<file path="config.mk">
export PLATFORM = ihp-sg13g2
export DESIGN_NAME = ram_loader
export DESIGN_NICKNAME = d
export VERILOG_FILES = /design/src/rtl/ram_loader.sv
export SDC_FILE = /design/constraint.sdc
export NUM_CORES = 1
export LEC_CHECK = 0
export ABC_CLOCK_PERIOD_IN_PS = 1500
export BUFFER_PORTS_ARGS = -buffer_cell sg13g2_buf_2
export CAP_MARGIN = 10
export CORE_ASPECT_RATIO = 2
export CORE_UTILIZATION = 48
export DETAILED_ROUTE_END_ITERATION = 10
export GPL_TIMING_DRIVEN = 0
export MAX_ROUTING_LAYER = Metal4
export PLACE_DENSITY_LB_ADDON = 0.08
export SYNTH_ARGS = -nofsm -noshare
export SYNTH_HDL_FRONTEND = slang
export SYNTH_SLANG_ARGS = --single-unit
</file>
<file path="constraint.sdc">
create_clock -name clock -period 1.5 [get_ports clock]
set_input_delay 0.075 -clock clock [delete_from_list [all_inputs] [get_ports clock]]
set_output_delay 0.075 -clock clock [all_outputs]
set_load 0.02 [all_outputs]
</file>
<file path="src/rtl/ram_loader.sv">
// Synchronous RAM with a streaming loader that fills addresses 0..DEPTH-1 in order,
// plus a ROM-compatible registered read port. Define RAM_LOADER_FWD_EN for write-first collisions.
module ram_loader #(
  parameter int WIDTH  = 32,
  parameter int AWIDTH = 5
) (
  input  logic              clock,
  input  logic              reset,
  input  logic              start,
  input  logic              in_valid,
  input  logic [WIDTH-1:0]  in_data,
  output logic              in_ready,
  output logic              done,
  output logic [AWIDTH:0]   count,
  input  logic [AWIDTH-1:0] addr,
  output logic [WIDTH-1:0]  y
);
  localparam int DEPTH = 2 ** AWIDTH;

  typedef enum logic [1:0] {S_IDLE, S_LOAD, S_DONE} state_t;

  state_t            state_q, state_d;
  logic [AWIDTH-1:0] wr_ptr_q, wr_ptr_d;
  logic [AWIDTH:0]   count_q, count_d;
  logic [WIDTH-1:0]  y_q;
  logic [WIDTH-1:0]  mem [DEPTH];
  logic              hs;

  assign in_ready = (state_q == S_LOAD);
  assign done     = (state_q == S_DONE);
  assign count    = count_q;
  assign y        = y_q;
  assign hs       = in_valid & in_ready;

  always_comb begin
    state_d  = state_q;
    wr_ptr_d = wr_ptr_q;
    count_d  = count_q;
    case (state_q)
      S_IDLE, S_DONE: begin
        if (start) begin
          state_d  = S_LOAD;
          wr_ptr_d = '0;
          count_d  = '0;
        end
      end
      S_LOAD: begin
        if (in_valid) begin
          wr_ptr_d = wr_ptr_q + 1'b1;
          count_d  = count_q + 1'b1;
          if (wr_ptr_q == {AWIDTH{1'b1}}) begin
            state_d = S_DONE;
          end
        end
      end
      default: state_d = S_IDLE;
    endcase
  end

  always_ff @(posedge clock) begin
    if (reset) begin
      state_q  <= S_IDLE;
      wr_ptr_q <= '0;
      count_q  <= '0;
    end else begin
      state_q  <= state_d;
      wr_ptr_q <= wr_ptr_d;
      count_q  <= count_d;
    end
  end

  // Memory contents survive reset; only the handshake gated by reset writes.
  always_ff @(posedge clock) begin
    if (!reset && hs) begin
      mem[wr_ptr_q] <= in_data;
    end
  end

  always_ff @(posedge clock) begin
    if (reset) begin
      y_q <= '0;
    end else begin
`ifdef RAM_LOADER_FWD_EN
      if (hs && (addr == wr_ptr_q)) begin
        y_q <= in_data;
      end else begin
        y_q <= mem[addr];
      end
`else
      y_q <= mem[addr];
`endif
    end
  end
endmodule

</file>
## Word-level counts from Yosys, hierarchy flattened

Memory sizes are Yosys's and may differ from the RTL's. A register that Yosys moved wholly into a read port is not among the register bits.
Index checks and enable logic that the tools add are counted.

| operators by class | value |
|---|---|
| add/subtract/negate cells | 2 |
| multipliers | 0 |
| div/mod/pow operators | 0 |
| $lt $le $gt $ge | 0 |
| equality and inequality tests | 6 |
| shifts and indexed selects | 0 |
| multiplexer cells | 12 |
| bitwise logic cells | 1 |
| reduce and logical (&&, ||, !) cells | 7 |

Operators by type and width:

| kind | count |
|---|---|
| $mux 6 | 2 |
| $pmux 6 s2 | 1 |
| $mux 5 | 2 |
| $pmux 5 s2 | 1 |
| $add 6x1->6 const B | 1 |
| $mux 2 | 3 |
| $reduce_and 3->1 | 2 |
| $add 5x1->5 const B | 1 |
| $eq 5x5->1 const B | 1 |
| $ne 2x2->1 const B | 2 |
| $pmux 2 s2 | 1 |
| $eq 2x1->1 const B | 1 |
| $eq 2x2->1 const B | 1 |
| $logic_not 2->1 | 1 |
| $mux 1 | 2 |
| $ne 2x1->1 const B | 1 |
| $reduce_bool 2->1 | 1 |
| $reduce_or 2->1 | 1 |
| $and 1x1->1 | 1 |
| $logic_and 1x1->1 | 1 |
| $logic_not 1->1 | 1 |

| word-level totals | value |
|---|---|
| bits in registers | 13 |
| latch bits | 0 |
| bits in writable memories | 1,024 |
| memory bits (read-only) | 0 |
| input bits | 41 |
| output and inout port bits | 40 |
| word-level logic and storage cells | 32 |
| memories kept | 1 |

Memory list:

| name | depth | bits a word | read ports | clocked after Yosys merged registers in | wr ports | line | text |
|---|---|---|---|---|---|---|---|
| mem | 32 | 32 | 1 | 1 | 1 | 26 | `logic [WIDTH-1:0] mem [DEPTH];` |

## Longest topological paths before layout

Gate-level depths: netlist of run 1.

| depth | value |
|---|---|
| depth in word-level cells | 5 |
| gate-level depth with buffers | 9 |
| mapped depth without buffers | 5 |

## Worst setup path before layout of run 1

OpenSTA, ideal clock, no wires.

| path | value |
|---|---|
| path type | flip-flop to flip-flop |
| from | register state_q[0] |
| to | memory mem[1][10] |
| arrival | 1.072 ns |
| data required time | 1.377 ns |
| slack | 0.305 ns |
| stages on the path, launching flop included | 10 |
| buffers on the path | 4 |
| period minus slack after synthesis | 1.195 ns |
| path through | dfrbpq_1 buf_8 nand2_2 nor3_2 buf_8 nand2_2 nor4_2 buf_8 buf_16 mux2_2 |

| on the way | value |
|---|---|
| cells in the longest elaborated chain, start to end | 5 |

Ends and longest elaborated chain:

| what | line | text |
|---|---|---|
| start: declaration | 22 | `state_t state_q, state_d;` |
| start signal: assignment | 66 | `state_q <= state_d;` |
| $eq 2x1->1 | 29 | `assign in_ready = (state_q == S_LOAD);` |
| $and 1x1->1 | 33 | `assign hs = in_valid & in_ready;` |
| $logic_and 1x1->1 | 74 | `if (!reset && hs) begin` |
| $mux 1 | 74 |  |
| $mux 1 (implied by the code) | 75 | `mem[wr_ptr_q] <= in_data;` |
| end: declaration | 26 |  |

Every way passes these cells.

==> results.toml, run 1 <==
[outcome]
run_status = "finished, violations left"
violations = "max-fanout violations, negative setup slack"

[worst_setup_path]
critPathLaunch = "addr[0]"
path_cells = "buf_8 -> buf_8 -> buf_8 -> buf_4 -> buf_4 -> buf_2 -> mux4_1 -> o21ai_1 -> a221oi_1"
slowest_stage = "a221oi_1"
crit_top_cell = "buf_8"
critPathKind = "in2reg"
startpoint_type = "input pin"
cp.required_ps = 1670
max_stage_delay_ps = 390
endpoint_kind = "flop"
critPathArrivalTime_ps = 1850
reg2reg_from = "wr_ptr_q[2]"
cp_max_fo = 8

[clock_tree]
insertion_delay_ps = 440
cts_tree = "done"
cts.sinks = 1069
clkTransAtPathRegs_ps = 20
cts-root-buf = "buf_16"
clockBufferDepth = 4
numCtsBuffers = 183
h-tree-depth = 5

[layout]
drive_gt1_share_pct = 15.70
fin_area_mm2 = 0.1162
final_util_pct = 61.57
nets = 4935
fill_cells = 8602
area_delta_synth_final_pct = 27.06

[die]
io_pins = 81
coreArea_mm2 = 0.1887
die_h_um = 652.3
die_x_um = 343.6
rows = 162
start_util_pct = 48.46
die-area_mm2 = 0.2241
taps = 0

[sta]
relSlewSlack_pct = 77.39
max_freq_mhz = 595.6
fin_skew_ps = 31.14
min_period_ps = 1679
worstMarginPinSlew_ps = 566.9
slew_viol_final = 0
finalSetupViolCount = 264
hold_viol_final = 0
fanout_violations = 1
fin_ws_ps = -179.0
rsz0062_at_grt = "yes"
timing.final.crit_share_pct = 111.9

[synthesis]
netlist_area_mm2 = 0.09144
ys_seq_area_share_pct = 57.27
synthFlopType = "dfrbpq_1"
synth.avg_cell_area_um2 = 28.98
ys_warn_count = 1
ys_types = 39
syn_inst = 3155
ys_ff_latch = 1069

[placement]
dpl.hpwl_um = 209500
placed_area_mm2 = 0.1016
portBuffers = 43
place.gp.congestion = 0.6197
pre_cts_ws_ps = -1710

[power_and_ir_drop]
pwr-share-clk_pct = 39.2
powerDensity_mw_per_mm2 = 608.4
sequentialPowerShare_pct = 55.7
power.switching_mw = 11.58
p_int_mw = 59.10
vdd_drop_max_v = 0.02430
p_leak_nw = 5551
power_frac_comb_pct = 5.0
switching_share_pct = 16.38

[route]
ant_nets = 0
drtIter0Drc = 3350
viasPerCell = 6.812
drc = 0
vias = 33394
drt_pass1_iterations = 5
finalWirelength_um = 264800
wl_per_cell_um = 54.01

[grt]
grt_max_degree = 17
antenna_found_initial = 7
grt.total_usage_pct = 20.65
overflow = 0
grt_pass1_wl_um = 344200
grt_pass1_vias = 31721

[worst_hold_path]
hold_path_startpoint = "reset"
hp-class = "in2reg"

[job]
cap_violations = 0
## Yosys cell counts, drive strengths merged, types with 4 or more instances
library cell  number  area share [%]
a21oi             11            0.12
a221oi            11            0.17
a22oi             31            0.37
and2               9           0.089
and3               7           0.097
buf              376             6.9
dfrbpq          1069              57
inv               12           0.079
mux2            1053              21
mux4             258              11
nand2             27            0.23
nand2b            30            0.30
nand3             16            0.16
nor2              99            0.80
nor2b              5           0.054
nor3              17            0.19
nor4              21            0.30
o21ai             59            0.59
or2               19            0.19
or3                5           0.069
xnor2              4           0.063
xor2               4           0.063
## flip-flops by register name, indices dropped and copies added (netlist names)
| name | count |
|---|---|
| count | 6 |
| wr_ptr_q | 5 |
| y | 32 |
| state_q | 2 |
| mem | 1024 |
## area by class of cell
type | instances | area, um^2 | share of cell area (%)
Sequential cell | 1069 | 52380 | 45.08
Inverter | 12 | 79.83 | 0.06871
Buffer | 364 | 6693 | 5.761
Antenna cell | 3 | 16.33 | 0.01406
Multi-Input combinational cell | 1697 | 32750 | 28.19
Clock buffer | 190 | 8597 | 7.399
Timing Repair Buffer | 498 | 7907 | 6.806
Tie cell | 1069 | 7758 | 6.678
## kinds of logic after synthesis
group                  Yosys count  synth area share (%)
AO/OA/AOI/OAI                  115                 1.285
XOR/XNOR                         8                0.1270
buffers and inverters          388                 7.026
flip-flops                    1069                 57.27
multiplexers                  1311                 31.70
other                            1              0.007937
AND/OR/NAND/NOR                263                 2.578
## what timing repair did
action	CTS	global route
gates cloned	0	0
pin swaps	22	19
resized for setup	372	188
hold buffers	35	0
setup endpoints to repair	972	888
setup buffers	43	100
hold endpoints to repair	188	0
## critical path, delay by kind of cell
kind            cells  cell delay (ps)
buf+inv             6              980
compound gates      2              520
mux                 1              250
## stage by stage
| stage | TNS (ps) | hold slack, ps | instances | total power, mW |
|---|---|---|---|---|
| 3_5_place_dp | -454060 | 309.0 | 4546 | 43.08 |
| 2_1_floorplan | 0 | 198.0 | 4223 | 41.67 |
| 4_1_cts | -74870 | 7.962 | 4813 | 70.50 |
| 5_1_grt | -74820 | 15.22 | 4899 | 71.84 |
| 3_3_place_gp | -21840 | 304.0 | 4266 | 42.75 |
| 6_report | -10410 | 107.9 | 4902 | 70.68 |
## final timing paths
path                            slack [ps]  cells past startpoint           to
worst max-delay path                  -180                      9        y[14]
worst min-delay path                   110                      3        y[12]
worst max register to register         -90                     13  mem[16][25]
worst min register to register         310                      1  mem[24][26]
## power by group through the flow
stage	Combinational [mW]	Clock [mW]	Sequential, mW
global route	3.75	28.7	39.4
global placement	3.08	0	39.7
finish	3.57	27.7	39.4
CTS	3.48	27.6	39.4
detailed placement	3.39	0	39.7
floorplan	2.02	0	39.7
## routing by layer
metal	global-route usage, %	up-vias	wire length [um]
Metal3	18.43	1558	90190
Metal5	-	-	0
Metal4	2.473	0	25840
Metal2	41.54	16675	148700
Metal1	-	15161	-
## placed cells by master (no fill, tap or decap), types with 16 or more instances in the layout
master         count
a22oi_1           31
buf_1            324
buf_16           308
buf_2            127
buf_4            103
buf_8            155
dfrbpq_1        1065
dlygate4sd3_1     35
mux2_1          1023
mux2_2            30
mux4_1           258
nand2_1           23
nand2b_1          30
nand3_1           16
nor2_1            79
nor2_2            20
o21ai_1           59
or2_1             19
tiehi           1069
(Power assumes the default switching activity.)
==> run 2: changes to the inputs <==
Settings changed: GPL_TIMING_DRIVEN 0 to not set, PLACE_DENSITY set to 0.75, PLACE_DENSITY_LB_ADDON 0.08 to not set.
==> run 2 against run 1 <==
  * Count of clock-buffer cells in the layout is the same
  * Power shrank 1.4%
  * Largest power group unchanged
  * Sequential power is essentially flat
  * Via count shrank 8.7%
  * The flow finishes with violations (max-fanout violations)
==> results.toml, run 2 (same netlist as run 1, synthesis figures left out) <==
[route]
wl_metal3_um = 73540
wl_per_cell_um = 40.55
vias = 30473
wl_metal4_um = 9338
wl_metal2_um = 111100
drt_pass1_iterations = 5
highest_layer = "Metal4"
ant_nets = 0
finalWirelength_um = 193900
drtIter0Drc = 1954
viasPerCell = 6.372
drc = 0

[clock_tree]
clkTransAtPathRegs_ps = 20
cts-root-buf = "buf_16"
cts_tree = "done"
clockBufferDepth = 4
h-tree-depth = 5
cts.sinks = 1069
insertion_delay_ps = 420
numCtsBuffers = 183

[layout]
antenna_cells = 0
drive_gt1_share_pct = 13.09
area_delta_synth_final_pct = 20.33
final_common_cell = "tiehi"
nets = 4818
largest_reg_flops = 1024
top_register = "mem"
fin_area_mm2 = 0.1100
final_cell_mix = "1069 x tiehi, 1068 x dfrbpq_1, 1023 x mux2_1, 326 x buf_1, 258 x mux4_1"
final_cells = 4782

[placement]
placedCellCount = 4509
portBuffers = 80
placed_area_mm2 = 0.09995
place.gp.congestion = 0.5855
dpl.hpwl_um = 146700
pre_cts_ws_ps = -173.7

[sta]
finalSetupViolCount = 0
relSlewSlack_pct = 85.27
fin_skew_ps = 22.56
min_period_ps = 1473
finalSetupTns_ps = 0
slew_viol_final = 0
max_freq_mhz = 679.0
fin_ws_ps = 27.31
fanout_violations = 1
hold_viol_final = 0
rsz0062_at_grt = "yes"
timing.final.crit_share_pct = 98.18
worstMarginPinSlew_ps = 369.4
holdWs_ps = 148.7

[die]
die_x_um = 343.6
rows = 162
coreArea_mm2 = 0.1887
die-area_mm2 = 0.2241
start_util_pct = 48.46
die_h_um = 652.3
taps = 0
io_pins = 81

[job]
cap_violations = 0

[power_and_ir_drop]
powerDensity_mw_per_mm2 = 633.3
power_frac_comb_pct = 4.1
p_int_mw = 59.02
switching_share_pct = 15.29
power.switching_mw = 10.66
vdd_drop_max_v = 0.02160
sequentialPowerShare_pct = 56.5
pwr-share-clk_pct = 39.3
p_leak_nw = 5772

[worst_hold_path]
hp-class = "in2reg"
min_path_cells = 4

[worst_setup_path]
critPathKind = "reg2reg"
cp.required_ps = 1790
critPathArrivalTime_ps = 1760
endpoint_kind = "flop"
rr_worst_depth = 8
cp_max_fo = 8
startpoint_type = "flop"

[grt]
grt_pass1_wl_um = 276100
grt_pass1_vias = 31563
grt_max_degree = 17
overflow = 0
antenna_found_initial = 3
grt.total_usage_pct = 15.23

[outcome]
run_status = "finished, violations left"
violations = "max-fanout violations"
## run 2: cell count changes in the layout (fill, tap and decap cells not counted), moves of 8 or more
cell | previous run | this run
buf_16 | 308 | 197
buf_4 | 103 | 79
nor2_2 | 20 | 12
buf_2 | 127 | 196
nor2_1 | 79 | 87
buf_8 | 155 | 95
## run 2: final timing paths
kind                            slack (ps)         from     endpoint
worst min register to register         310  mem[22][10]  mem[22][10]
worst min-delay path                   150      addr[4]        y[24]
worst max-delay path                    30   state_q[0]  mem[25][27]
worst max register to register          30   state_q[0]  mem[25][27]
## run 2: through the flow
stage	utilization (%)	power, mW
3_5_place_dp	52.97	42.42
5_1_grt	58.31	70.94
2_1_floorplan	-	41.67
4_1_cts	57.99	69.61
6_report	58.31	69.68
3_3_place_gp	52.97	42.40
## run 2: layout make-up
type	instances	area, um^2
inverter	12	72.58
multi-input combinational	1697	32670
tie	1069	7758
clock buffer	190	8597
sequential	1069	52370
timing repair buffer	745	8557
fill	8883	78680
## run 2: layer usage
layer / GRT usage [%] / vias to the layer above
Metal5: - / -
Metal4: 0.8188 / 0
Metal3: 15.10 / 901
Metal2: 29.78 / 14705
Metal1: - / 14867
## run 2: what timing repair did
action / in CTS / in global routing
hold buffers: 41 / 1
pin swaps: 7 / 14
setup endpoints to repair: 138 / 449
hold endpoints to repair: 359 / 4
resized for setup: 11 / 48
setup buffers: 16 / 27
## run 2: power by group through the flow
stage	logic [mW]	clock network [mW]	registers [mW]
after floorplan	2.02	0	39.7
after global placement	2.70	0	39.7
after detailed placement	2.72	0	39.7
after CTS	2.81	27.4	39.4
after global routing	3.08	28.4	39.4
final	2.88	27.4	39.4
## run 2: critical path, cell delays in order (launching register included)
cell,delay (ps)
dfrbpq_2,190
nand2_2,80
nor3_2,170
nand2_2,140
buf_4,110
nor2_2,110
buf_8,150
buf_1,190
mux2_1,210
